--- config.mk ---
export PLATFORM = ihp-sg13g2
export DESIGN_NAME = pipeline_run_monitor
export DESIGN_NICKNAME = d
export VERILOG_FILES = /design/src/rtl/pipeline_run_monitor.sv
export SDC_FILE = /design/constraint.sdc
export NUM_CORES = 1
export LEC_CHECK = 0
export BUFFER_PORTS_ARGS = -buffer_cell sg13g2_buf_2
export CORE_MARGIN = 20
export CORE_UTILIZATION = 55
export DETAILED_ROUTE_END_ITERATION = 12
export HOLD_SLACK_MARGIN = 0.1
export PLACE_DENSITY = 0.75
export SYNTH_ARGS = -nofsm -noshare
export SYNTH_HDL_FRONTEND = slang
export SYNTH_SLANG_ARGS = --single-unit
--- constraint.sdc ---
create_clock -name clk -period 1.8 [get_ports clk]
set_input_delay 0.36 -clock clk [delete_from_list [all_inputs] [get_ports clk]]
set_output_delay 0.36 -clock clk [all_outputs]
set_load 0.05 [all_outputs]
--- src/rtl/pipeline_run_monitor.sv ---
// -----------------------------------------------------------------------------
// pipeline_run_monitor
//
// Run controller and writeback tracer for PipelinedProcessor.
//   * Holds the core in reset for RESET_CYCLES edges after the monitor leaves
//     reset, then lets it run and counts run cycles.
//   * Declares HALTED when the core PC has stayed unchanged long enough, or
//     TIMEOUT when the run-cycle budget is exhausted. Both are terminal until
//     the next monitor reset.
//   * Records every traced register-file write as {timestamp, addr, data} in a
//     show-ahead FIFO that a host drains with a valid/ready handshake.
//
// Ports
//   clk          in   rising-edge clock for all logic
//   reset        in   synchronous, active-low monitor reset (0 = reset)
//   core_reset   out  active-high reset for the processor core
//   pc_in        in   core program counter
//   wb_en        in   register-file write enable
//   wb_addr      in   register-file write index
//   wb_data      in   register-file write data
//   trace_valid  out  FIFO head entry is valid
//   trace_ready  in   host accepts the head entry this cycle
//   trace_data   out  head entry {timestamp, addr, data}
//   cycle_count  out  run cycles elapsed (frozen once done)
//   status       out  0 RESET_HOLD, 1 RUN, 2 HALTED, 3 TIMEOUT
//   done         out  status is HALTED or TIMEOUT
//   overflow     out  sticky flag: at least one trace entry was dropped
//   drop_count   out  number of dropped entries, saturating at 255
// -----------------------------------------------------------------------------
module pipeline_run_monitor #(
    parameter int PC_WIDTH       = 32,
    parameter int DATA_WIDTH     = 32,
    parameter int REG_ADDR_WIDTH = 5,
    parameter int CYC_WIDTH      = 16,
    parameter int RESET_CYCLES   = 2,
    parameter int MAX_CYCLES     = 1000,
    parameter int HALT_WINDOW    = 4,
    parameter int TRACE_DEPTH    = 16,
    parameter int FILTER_R0      = 1
) (
    input  logic                                          clk,
    input  logic                                          reset,
    output logic                                          core_reset,
    input  logic [PC_WIDTH-1:0]                           pc_in,
    input  logic                                          wb_en,
    input  logic [REG_ADDR_WIDTH-1:0]                     wb_addr,
    input  logic [DATA_WIDTH-1:0]                         wb_data,
    output logic                                          trace_valid,
    input  logic                                          trace_ready,
    output logic [CYC_WIDTH+REG_ADDR_WIDTH+DATA_WIDTH-1:0] trace_data,
    output logic [CYC_WIDTH-1:0]                          cycle_count,
    output logic [1:0]                                    status,
    output logic                                          done,
    output logic                                          overflow,
    output logic [7:0]                                    drop_count
);

    localparam int ENTRY_W = CYC_WIDTH + REG_ADDR_WIDTH + DATA_WIDTH;
    localparam int HOLD_W  = $clog2(RESET_CYCLES + 1);
    localparam int STAB_W  = $clog2(HALT_WINDOW);
    localparam int PTR_W   = $clog2(TRACE_DEPTH);

    localparam logic [HOLD_W-1:0]    HOLD_LAST = HOLD_W'(RESET_CYCLES - 1);
    localparam logic [STAB_W-1:0]    STAB_MAX  = STAB_W'(HALT_WINDOW - 1);
    localparam logic [CYC_WIDTH-1:0] CYC_LAST  = CYC_WIDTH'(MAX_CYCLES - 1);

    typedef enum logic [1:0] {
        ST_RESET_HOLD = 2'd0,
        ST_RUN        = 2'd1,
        ST_HALTED     = 2'd2,
        ST_TIMEOUT    = 2'd3
    } state_t;

    // -------------------------------------------------------------------------
    // Run-control state
    // -------------------------------------------------------------------------
    state_t                state_q,    state_d;
    logic [HOLD_W-1:0]     hold_q,     hold_d;
    logic [CYC_WIDTH-1:0]  cyc_q,      cyc_d;
    logic [STAB_W-1:0]     stable_q,   stable_d;
    logic [PC_WIDTH-1:0]   pc_prev_q,  pc_prev_d;
    // Set once a RUN-cycle PC has been captured, so the very first RUN cycle
    // never compares against a PC sampled while the core was still in reset.
    logic                  pc_valid_q, pc_valid_d;

    always_ff @(posedge clk) begin
        if (!reset) begin
            state_q    <= ST_RESET_HOLD;
            hold_q     <= '0;
            cyc_q      <= '0;
            stable_q   <= '0;
            pc_prev_q  <= '0;
            pc_valid_q <= 1'b0;
        end else begin
            state_q    <= state_d;
            hold_q     <= hold_d;
            cyc_q      <= cyc_d;
            stable_q   <= stable_d;
            pc_prev_q  <= pc_prev_d;
            pc_valid_q <= pc_valid_d;
        end
    end

    always_comb begin
        state_d    = state_q;
        hold_d     = hold_q;
        cyc_d      = cyc_q;
        stable_d   = stable_q;
        pc_prev_d  = pc_prev_q;
        pc_valid_d = pc_valid_q;

        case (state_q)
            ST_RESET_HOLD: begin
                pc_valid_d = 1'b0;
                if (hold_q == HOLD_LAST) begin
                    state_d = ST_RUN;
                end else begin
                    hold_d = hold_q + HOLD_W'(1);
                end
            end

            ST_RUN: begin
                pc_prev_d  = pc_in;
                pc_valid_d = 1'b1;
                if (pc_valid_q) begin
                    if (pc_in == pc_prev_q) begin
                        // Saturate so a long halt cannot wrap the counter.
                        if (stable_q != STAB_MAX) begin
                            stable_d = stable_q + STAB_W'(1);
                        end
                    end else begin
                        stable_d = '0;
                    end
                end

                // Halt takes priority over timeout; in either case the cycle
                // counter keeps the value of the last RUN cycle.
                if (stable_q == STAB_MAX) begin
                    state_d = ST_HALTED;
                end else if (cyc_q == CYC_LAST) begin
                    state_d = ST_TIMEOUT;
                end else begin
                    cyc_d = cyc_q + CYC_WIDTH'(1);
                end
            end

            ST_HALTED, ST_TIMEOUT: begin
                // Terminal: everything holds until the next monitor reset.
            end

            default: begin
                state_d = ST_RESET_HOLD;
            end
        endcase
    end

    assign status      = state_q;
    assign core_reset  = (state_q == ST_RESET_HOLD);
    assign done        = (state_q == ST_HALTED) || (state_q == ST_TIMEOUT);
    assign cycle_count = cyc_q;

    // -------------------------------------------------------------------------
    // Trace FIFO
    // Pointers carry one extra wrap bit so full and empty are distinguishable
    // without a separate occupancy counter.
    // -------------------------------------------------------------------------
    logic [ENTRY_W-1:0] mem_q [TRACE_DEPTH];
    logic [PTR_W:0]     wr_ptr_q,   wr_ptr_d;
    logic [PTR_W:0]     rd_ptr_q,   rd_ptr_d;
    logic               overflow_q, overflow_d;
    logic [7:0]         drops_q,    drops_d;

    logic               fifo_empty;
    logic               fifo_full;
    logic               push_req;
    logic               push_ok;
    logic               pop;
    logic               drop;
    logic [ENTRY_W-1:0] push_entry;

    assign fifo_empty = (wr_ptr_q == rd_ptr_q);
    assign fifo_full  = (wr_ptr_q[PTR_W] != rd_ptr_q[PTR_W]) &&
                        (wr_ptr_q[PTR_W-1:0] == rd_ptr_q[PTR_W-1:0]);

    assign push_req   = (state_q == ST_RUN) && wb_en &&
                        !((FILTER_R0 != 0) && (wb_addr == '0));
    assign pop        = !fifo_empty && trace_ready;
    // A full FIFO still accepts a write when the head leaves in the same cycle.
    assign push_ok    = push_req && (!fifo_full || pop);
    assign drop       = push_req && fifo_full && !pop;
    assign push_entry = {cyc_q, wb_addr, wb_data};

    always_comb begin
        wr_ptr_d   = wr_ptr_q + ((PTR_W + 1)'(push_ok));
        rd_ptr_d   = rd_ptr_q + ((PTR_W + 1)'(pop));
        overflow_d = overflow_q | drop;
        drops_d    = drops_q;
        if (drop && (drops_q != 8'hFF)) begin
            drops_d = drops_q + 8'd1;
        end
    end

    always_ff @(posedge clk) begin
        if (!reset) begin
            wr_ptr_q   <= '0;
            rd_ptr_q   <= '0;
            overflow_q <= 1'b0;
            drops_q    <= '0;
        end else begin
            wr_ptr_q   <= wr_ptr_d;
            rd_ptr_q   <= rd_ptr_d;
            overflow_q <= overflow_d;
            drops_q    <= drops_d;
        end
    end

    // Storage carries no reset; emptiness is defined purely by the pointers.
    always_ff @(posedge clk) begin
        if (push_ok) begin
            mem_q[wr_ptr_q[PTR_W-1:0]] <= push_entry;
        end
    end

    // Show-ahead read: the head entry is presented without waiting for a pop.
    assign trace_data  = mem_q[rd_ptr_q[PTR_W-1:0]];
    assign trace_valid = !fifo_empty;
    assign overflow    = overflow_q;
    assign drop_count  = drops_q;

endmodule

==> results of run 1 <==
where the power goes:
part	total, mW	switching (mW)	internal [mW]
combinational	5.26	2.48	2.78
sequential	29.2	0.304	28.9
clock	20.9	6.55	14.4
total	55.4	9.34	46.0
worst paths after layout:
kind | from | endpoint | slack [ps] | cells after the start
max reg2reg | rd_ptr_q[0] | mem_q[14][1] | 100 | 11
max | rd_ptr_q[2] | trace_data[5] | -170 | 7
min reg2reg | hold_q[1] | hold_q[0] | 280 | 1
min | pc_in[9] | pc_prev_q[9] | 170 | 3
metrics by stage:
stage / total power, mW / setup TNS, ps / hold WS (ps) / utilization
4_1_cts: 55.3 / -9110 / 103 / 0.719
3_3_place_gp: 33.7 / -426420 / 260 / 0.639
6_report: 55.4 / -4240 / 171 / 0.725
2_1_floorplan: 32.5 / 0 / 247 / -
3_5_place_dp: 33.8 / -440660 / 282 / 0.639
5_1_grt: 56.5 / -11110 / 99.1 / 0.725
critical path: stages (launching register included):
cell	delay (ps)
dfrbpq_2	210
buf_16	100
buf_16	100
buf_16	80
buf_16	70
mux4_1	250
mux4_1	260
buf_8	120
state kept, by name, indices dropped and copies added (netlist names):
name,count
overflow,1
rd_ptr_q,5
pc_valid_q,1
hold_q,2
stable_q,2
mem_q,848
status,2
cycle_count,16
pc_prev_q,32
wr_ptr_q,5
drop_count,8
Yosys cell counts:
cell type,instances,area [um2]
nor2_2,1,10.9
and2_1,9,81.6
buf_8,75,1770
xor2_1,5,72.6
buf_4,19,276
and4_1,3,43.5
nand3_1,9,81.6
buf_2,15,136
nor2_1,31,225
a21o_1,2,25.4
inv_1,18,98.0
or4_1,1,14.5
xnor2_1,50,726
mux2_1,852,15500
o21ai_1,15,136
or3_1,10,127
nor2b_1,2,18.1
nand3b_1,5,63.5
nor3_1,7,63.5
nand4_1,17,185
dfrbpq_1,922,45200
buf_1,192,1390
nor4_1,9,98.0
nor4_2,5,109
nand2b_1,36,327
a21oi_1,54,490
nor3_2,3,49.0
a21oi_2,1,14.5
tiehi,1,7.26
nand2_1,49,356
buf_16,6,272
mux4_1,265,10100
and3_1,2,25.4
area by class of cell:
class                           instances  area (um2)
Clock buffer                          178        8070
Fill cell                            5033       38300
Inverter                               18        98.0
Multi-Input combinational cell       1443       28900
Sequential cell                       922       45200
Tie cell                              922        6690
Timing Repair Buffer                  711       12200
logic make-up after synthesis:
logic type,Yosys count,synth area share
XOR/XNOR,55,0.0102
multiplexers,1117,0.328
AND/OR/NAND/NOR,199,0.0241
other,1,0.0000930
flip-flops,922,0.579
buffers and inverters,325,0.0506
AO/OA/AOI/OAI,72,0.00854
layer usage:
layer   track usage  vias up  share of wire
Metal4     0.000458        2          0.015
Metal2        0.281    12300           0.55
Metal3        0.179      346           0.43
Metal5            0        -      0.0000065
Metal1            -    13000              -
repair_timing:
item                                    CTS  global route
gates resized for setup                 251            57
endpoints found under the hold margin    35             6
setup buffers                            32            29
endpoints found under the setup margin  811           320
hold buffers                             34             4
pin swaps                                 5             4
==> flow_metrics.env, run 1 <==
export IMPL_rsz0062_at_grt="true"
export IMPL_cts_sinks=922
export IMPL_crit_fanout=8
export IMPL_leakage_nw=3390
export IMPL_ys_types=33
export IMPL_path_class="flip-flop to output pin"
export IMPL_tightest_slew_ps=573
export IMPL_clock_path_buffers=4
export IMPL_gp_congestion=0.512
export IMPL_wl_per_cell_um=36.5
export IMPL_netlist_instances=2691
export IMPL_avgSynthCellArea_um2=29.0
export IMPL_hpwl_um=111000
export IMPL_max_freq_mhz=509
export IMPL_cp_start_kind="flip-flop"
export IMPL_slew_limit_headroom=0.772
export IMPL_numCtsBuffers=165
export IMPL_stdcell_count=4194
export IMPL_min_period_ps=1970
export IMPL_nNetsFinal=4256
export IMPL_placed_cells=3923
export IMPL_drive_gt1_frac=0.157
export IMPL_core_area_um2=139000
export IMPL_synth_seq_area_share=0.579
export IMPL_drt_iter0_markers=1185
export IMPL_slew_viol_final=0
export IMPL_rows=98
export IMPL_violations="max-fanout violations, negative setup slack"
export IMPL_min_path_type="input port to flip-flop"
export IMPL_via_per_inst=6.10
export IMPL_hold_violations=0
export IMPL_diodes=0
export IMPL_route_metal4_wl_um=2230
export IMPL_clk_latency_ps=400
export IMPL_drtAntennaViolNets=0
export IMPL_metal2_length_um=84600
export IMPL_layout_commonest_cell="tiehi"
export IMPL_cp_end_kind="output pin"
export IMPL_start_util=0.560
export IMPL_mostFrequentLayoutCells="922 x tiehi, 920 x dfrbpq_1, 852 x mux2_1, 265 x mux4_1, 261 x buf_16"
export IMPL_grt_pass1_wl_um=227000
export IMPL_first_pass_iters=4
export IMPL_arrival_ps=1610
export IMPL_finClkSkew_ps=8.65
export IMPL_fp_dieH_um=417
export IMPL_grt_usage=0.113
export IMPL_power_density_nw_per_um2=548
export IMPL_route_detailed_drc=0
export IMPL_nWellTaps=0
export IMPL_io_pins=156
export IMPL_vias=25600
export IMPL_drv_fanout=1
export IMPL_status="complete, but fails checks"
export IMPL_ir_drop_mv=12.9
export IMPL_h_tree_depth=5
export IMPL_grt_ovfl_total=0
export IMPL_synth_warnings=1
export IMPL_timing_max_cap_violations=0
export IMPL_routed_wl_um=153000
export IMPL_dr_wl_metal3_um=66400
export IMPL_grt_max_degree=17
export IMPL_fin_ws_ps=-166
export IMPL_post_route_cell_area_um2=101000
export IMPL_port_buffers=155
export IMPL_setup_violations=53
export IMPL_required_ps=1440
export IMPL_post_place_ws_ps=-615
export IMPL_syn_cell_area_um2=78000
export IMPL_period_share=1.09
export IMPL_cts_tree="built"
export IMPL_antenna_found_initial=0
export IMPL_synthToLayoutAreaGrowth_pct=29.6
export IMPL_grt_pass1_vias=28200
export IMPL_root_buffer="buf_16"
export IMPL_place_area_um2=89000
export IMPL_die_area_um2=174000
export IMPL_clk_pin_slew_ps=20
export IMPL_ys_seq_elements=922
export IMPL_die_x_um=417
Power figures use the tool's default switching activity.
==> run 2, diff against run 1 <==
RECOVER_POWER = 25   (was unset)
clock period = 2.19 ns   (was 1.8 ns; I/O delays follow)
==> run 2 against run 1 <==
  * The run ends with max-fanout violations unresolved
  * Count of clock-buffer cells in the layout unchanged
  * Clock skew up 3.7 ps
  * Via count down 2.5%
  * Global-route usage down 0.35 points
  * Hold slack better by 52 ps
  * Flip-flop and latch count unchanged
  * Register-to-register slack better by 130 ps
==> flow_metrics.env, run 2 (same netlist as run 1, synthesis figures left out) <==
export IMPL_status="complete, but fails checks"
export IMPL_violations="max-fanout violations"
export IMPL_gp_congestion=0.514
export IMPL_fillers=5398
export IMPL_largest_reg_flops=848
export IMPL_root_buffer="buf_16"
export IMPL_grt_max_degree=17
export IMPL_first_pass_iters=5
export IMPL_drive_gt1_frac=0.144
export IMPL_internal_power_mw=37.3
export IMPL_crit_fanout=8
export IMPL_die_area_um2=174000
export IMPL_hold_violations=0
export IMPL_ctsHoldBuffers=0
export IMPL_timing_max_cap_violations=0
export IMPL_die_x_um=417
export IMPL_p_clk_frac=0.384
export IMPL_hpwl_um=109000
export IMPL_mostFrequentLayoutCells="922 x tiehi, 920 x dfrbpq_1, 852 x mux2_1, 265 x mux4_1, 210 x buf_16"
export IMPL_numCtsBuffers=165
export IMPL_route_detailed_drc=0
export IMPL_period_share=0.966
export IMPL_clk_latency_ps=410
export IMPL_io_pins=156
export IMPL_cpPeakStageDelay_ps=290
export IMPL_post_route_cell_area_um2=97300
export IMPL_min_path_type="input port to flip-flop"
export IMPL_rsz0062_at_grt="true"
export IMPL_cts_sinks=922
export IMPL_power_density_nw_per_um2=462
export IMPL_p_sw_frac=0.169
export IMPL_slowest_stage="mux4_1"
export IMPL_grt_usage=0.109
export IMPL_layout_commonest_cell="tiehi"
export IMPL_grt_ovfl_total=0
export IMPL_route_metal4_wl_um=1650
export IMPL_crit_buf_inv=4
export IMPL_h_tree_depth=5
export IMPL_setup_violations=0
export IMPL_slew_viol_final=0
export IMPL_synthToLayoutAreaGrowth_pct=24.7
export IMPL_nWellTaps=0
export IMPL_finClkSkew_ps=12.4
export IMPL_min_period_ps=2120
export IMPL_p_switching_mw=7.61
export IMPL_ir_drop_mv=7.67
export IMPL_required_ps=1750
export IMPL_routed_wl_um=147000
export IMPL_fp_dieH_um=417
export IMPL_path_delay_family="buffers and inverters"
export IMPL_diodes=0
export IMPL_max_freq_mhz=473
export IMPL_stdcell_count=4086
export IMPL_leakage_nw=3480
export IMPL_placed_cells=3906
export IMPL_drtAntennaViolNets=0
export IMPL_core_area_um2=139000
export IMPL_path_cells="buf_8, buf_4, buf_8, mux4_1, mux4_1, buf_2"
export IMPL_nNetsFinal=4148
export IMPL_p_seq_frac=0.534
export IMPL_via_per_inst=6.11
export IMPL_p_comb_frac=0.082
export IMPL_top_layer="Metal5"
export IMPL_wl_per_cell_um=36.0
export IMPL_slew_limit_headroom=0.773
export IMPL_start_util=0.560
export IMPL_path_class="flip-flop to output pin"
export IMPL_cp_end_kind="output pin"
export IMPL_cts_tree="built"
export IMPL_drt_iter0_markers=1134
export IMPL_vias=25000
export IMPL_place_area_um2=88800
export IMPL_grt_pass1_vias=27900
export IMPL_metal2_length_um=80500
export IMPL_dr_wl_metal3_um=64900
export IMPL_port_buffers=155
export IMPL_arrival_ps=1680
export IMPL_rows=98
export IMPL_cp_start_kind="flip-flop"
export IMPL_clock_path_buffers=4
export IMPL_drv_fanout=1
export IMPL_clk_pin_slew_ps=20
export IMPL_grt_pass1_wl_um=221000
export IMPL_antenna_found_initial=0
export IMPL_tightest_slew_ps=568
[run 2: per-layer routing]
layer / vias to the layer above / GRT usage
Metal1: 12800 / -
Metal3: 288 / 0.177
Metal5: - / 0
Metal4: 5 / 0.000289
Metal2: 11900 / 0.268
[run 2: repair_timing]
action / 4_1_cts / 5_1_grt
setup buffers: 2 / 0
resized for setup: 43 / 30
endpoints found under the setup margin: 54 / 38
[run 2: power by group through the flow]
stage               clock (mW)  combinational (mW)  sequential, mW
detailed placement           0                3.59            24.2
finish                    17.2                3.69            24.0
CTS                       17.3                3.66            24.0
global placement             0                3.54            24.1
global route              17.9                3.93            24.0
floorplan                    0                2.61            24.1
[run 2: final cells by class]
cell class	instances	area, um2	area share
flip-flops and latches	922	45200	0.464
multi-input cells	1443	28900	0.297
inverters	18	98.0	0.00101
repair buffers	603	8360	0.0859
clock buffers	178	8070	0.0830
tie cells	922	6690	0.0688
[run 2: worst register-to-register path: stages (launching register included)]
cell      delay, ps
dfrbpq_1        210
nand3b_1        200
buf_1           150
a21o_1          130
a21o_1          180
buf_2           150
nor4_2          340
buf_8           200
buf_4           130
mux2_1          160
[run 2: per-stage QoR]
step	TNS [ps]	hold WS, ps	power, mW	worst slack (ps)	util
2_1_floorplan	0	247	26.7	359	-
3_3_place_gp	-283	256	27.7	-31.9	0.637
3_5_place_dp	-703	275	27.8	-48.8	0.637
4_1_cts	0	155	44.9	1.07	0.697
5_1_grt	-385	152	45.9	-57.0	0.698
6_report	0	224	44.9	73.7	0.698
[run 2: final timing paths]
path,from,to,slack [ps],depth (start not counted)
worst max-delay path,rd_ptr_q[2],trace_data[13],70,6
worst min-delay path,pc_in[27],pc_prev_q[27],220,3
worst max register to register,status[0],mem_q[4][14],230,9
worst min register to register,hold_q[1],hold_q[0],280,1
==> run 3, diff against run 2 <==
BUFFER_PORTS_ARGS = unset   (was -buffer_cell sg13g2_buf_2)
DONT_BUFFER_PORTS = 1   (was unset)
PLACE_DENSITY = 0.74   (was 0.75)
clock period = 2.3 ns   (was 2.19 ns; I/O delays follow)
==> run 3 against run 2 <==
  * Via count fell by 3.8%
  * First-iteration DRC count is 21% lower
  * Global-route usage fell by 0.48 points
  * Combinational power about the same
  * The run still ends with max-fanout violations unresolved
  * Power fell by 4.6%
  * Cell count fell by 4.5%
  * Critical path type unchanged
==> flow_metrics.env, run 3 (same netlist as run 1, synthesis figures left out) <==
export IMPL_status="complete, but fails checks"
export IMPL_violations="max-fanout violations"
export IMPL_h_tree_depth=5
export IMPL_tightest_slew_ps=661
export IMPL_hold_violations=0
export IMPL_arrival_ps=1680
export IMPL_vias=24000
export IMPL_die_x_um=417
export IMPL_numCtsBuffers=165
export IMPL_die_area_um2=174000
export IMPL_min_period_ps=2140
export IMPL_metal2_length_um=76700
export IMPL_gp_congestion=0.515
export IMPL_required_ps=1840
export IMPL_path_class="flip-flop to output pin"
export IMPL_layout_commonest_cell="tiehi"
export IMPL_largest_reg_flops=848
export IMPL_cp_start_kind="flip-flop"
export IMPL_grt_pass1_vias=26700
export IMPL_drtAntennaViolNets=0
export IMPL_grt_max_degree=18
export IMPL_crit_fanout=7
export IMPL_route_metal4_wl_um=1880
export IMPL_hpwl_um=102000
export IMPL_finClkSkew_ps=8.96
export IMPL_timing_max_cap_violations=0
export IMPL_leakage_nw=3610
export IMPL_route_detailed_drc=0
export IMPL_synthToLayoutAreaGrowth_pct=20.5
export IMPL_setup_violations=0
export IMPL_nNetsFinal=3965
export IMPL_slew_viol_final=0
export IMPL_clock_path_buffers=4
export IMPL_root_buffer="buf_16"
export IMPL_grt_ovfl_total=0
export IMPL_dr_wl_metal3_um=62300
export IMPL_drv_fanout=1
export IMPL_clk_pin_slew_ps=20
export IMPL_diodes=0
export IMPL_place_area_um2=85800
export IMPL_rsz0062_at_grt="false"
export IMPL_power_density_nw_per_um2=456
export IMPL_max_freq_mhz=466
export IMPL_worst_hold_slack_ps=174
export IMPL_period_share=0.932
export IMPL_cts_sinks=922
export IMPL_via_per_inst=6.15
export IMPL_core_area_um2=139000
export IMPL_port_buffers=0
export IMPL_drive_gt1_frac=0.105
export IMPL_grt_pass1_wl_um=211000
export IMPL_grt_usage=0.104
export IMPL_mostFrequentLayoutCells="922 x tiehi, 919 x dfrbpq_1, 852 x mux2_1, 265 x mux4_1, 181 x buf_1"
export IMPL_drt_iter0_markers=891
export IMPL_first_pass_iters=4
export IMPL_clk_latency_ps=400
export IMPL_post_route_cell_area_um2=94000
export IMPL_cts_tree="built"
export IMPL_antenna_found_initial=0
export IMPL_ir_drop_mv=9.29
export IMPL_io_pins=156
export IMPL_routed_wl_um=141000
export IMPL_slew_limit_headroom=0.736
export IMPL_nWellTaps=0
export IMPL_wl_per_cell_um=36.1
export IMPL_cp_end_kind="output pin"
export IMPL_start_util=0.560
export IMPL_fp_dieH_um=417
export IMPL_min_path_type="input port to flip-flop"
export IMPL_rows=98
==> run 3: area by class of cell <==
type / instances / area, um2
Timing Repair Buffer: 420 / 5090
Multi-Input combinational cell: 1443 / 28800
Clock buffer: 178 / 8070
Inverter: 18 / 98.0
Tie cell: 922 / 6690
Sequential cell: 922 / 45200
Fill cell: 5575 / 45400
==> run 3: critical path, cell delays in order, from the launching register on <==
cell and delay (ps):
dfrbpq_2 200, buf_16 90, buf_8 100, buf_8 90, buf_8 100, buf_4 130
mux4_1 240, mux4_1 230, buf_8 110
==> run 3: timing repair <==
item,CTS,global route
hold endpoints to repair,13,4
setup buffers,1,0
resized for setup,39,21
hold buffers,12,4
setup endpoints to repair,53,33
==> run 3: worst paths after layout <==
path | start | endpoint | slack, ps | cells past startpoint
max | rd_ptr_q[2] | trace_data[23] | 160 | 8
min | pc_in[16] | pc_prev_q[16] | 170 | 2
max reg2reg | rd_ptr_q[3] | mem_q[0][51] | 160 | 8
min reg2reg | hold_q[1] | hold_q[0] | 270 | 1
==> run 3: per-layer routing <==
| metal | vias to the layer above | track usage | part of all wire |
|---|---|---|---|
| Metal5 | - | 0 | 0.00016 |
| Metal4 | 4 | 0.000651 | 0.013 |
| Metal3 | 263 | 0.169 | 0.44 |
| Metal2 | 11400 | 0.256 | 0.54 |
| Metal1 | 12400 | - | - |
==> run 3: power by group <==
part           internal (mW)  switching [mW]
sequential              22.6           0.235
clock                   11.3            5.12
combinational           1.90            1.76
==> run 3: through the flow <==
stage	TNS [ps]	setup WS, ps	utilization	instances	power, mW
after detailed placement	-992	-56.6	0.615	3708	26.6
after global placement	-908	-44.2	0.615	3708	26.6
after floorplan	0	447	-	3612	25.4
after global routing	0	0.439	0.674	3903	43.8
final	0	155	0.674	3903	42.9
after CTS	0	5.78	0.676	3899	42.9
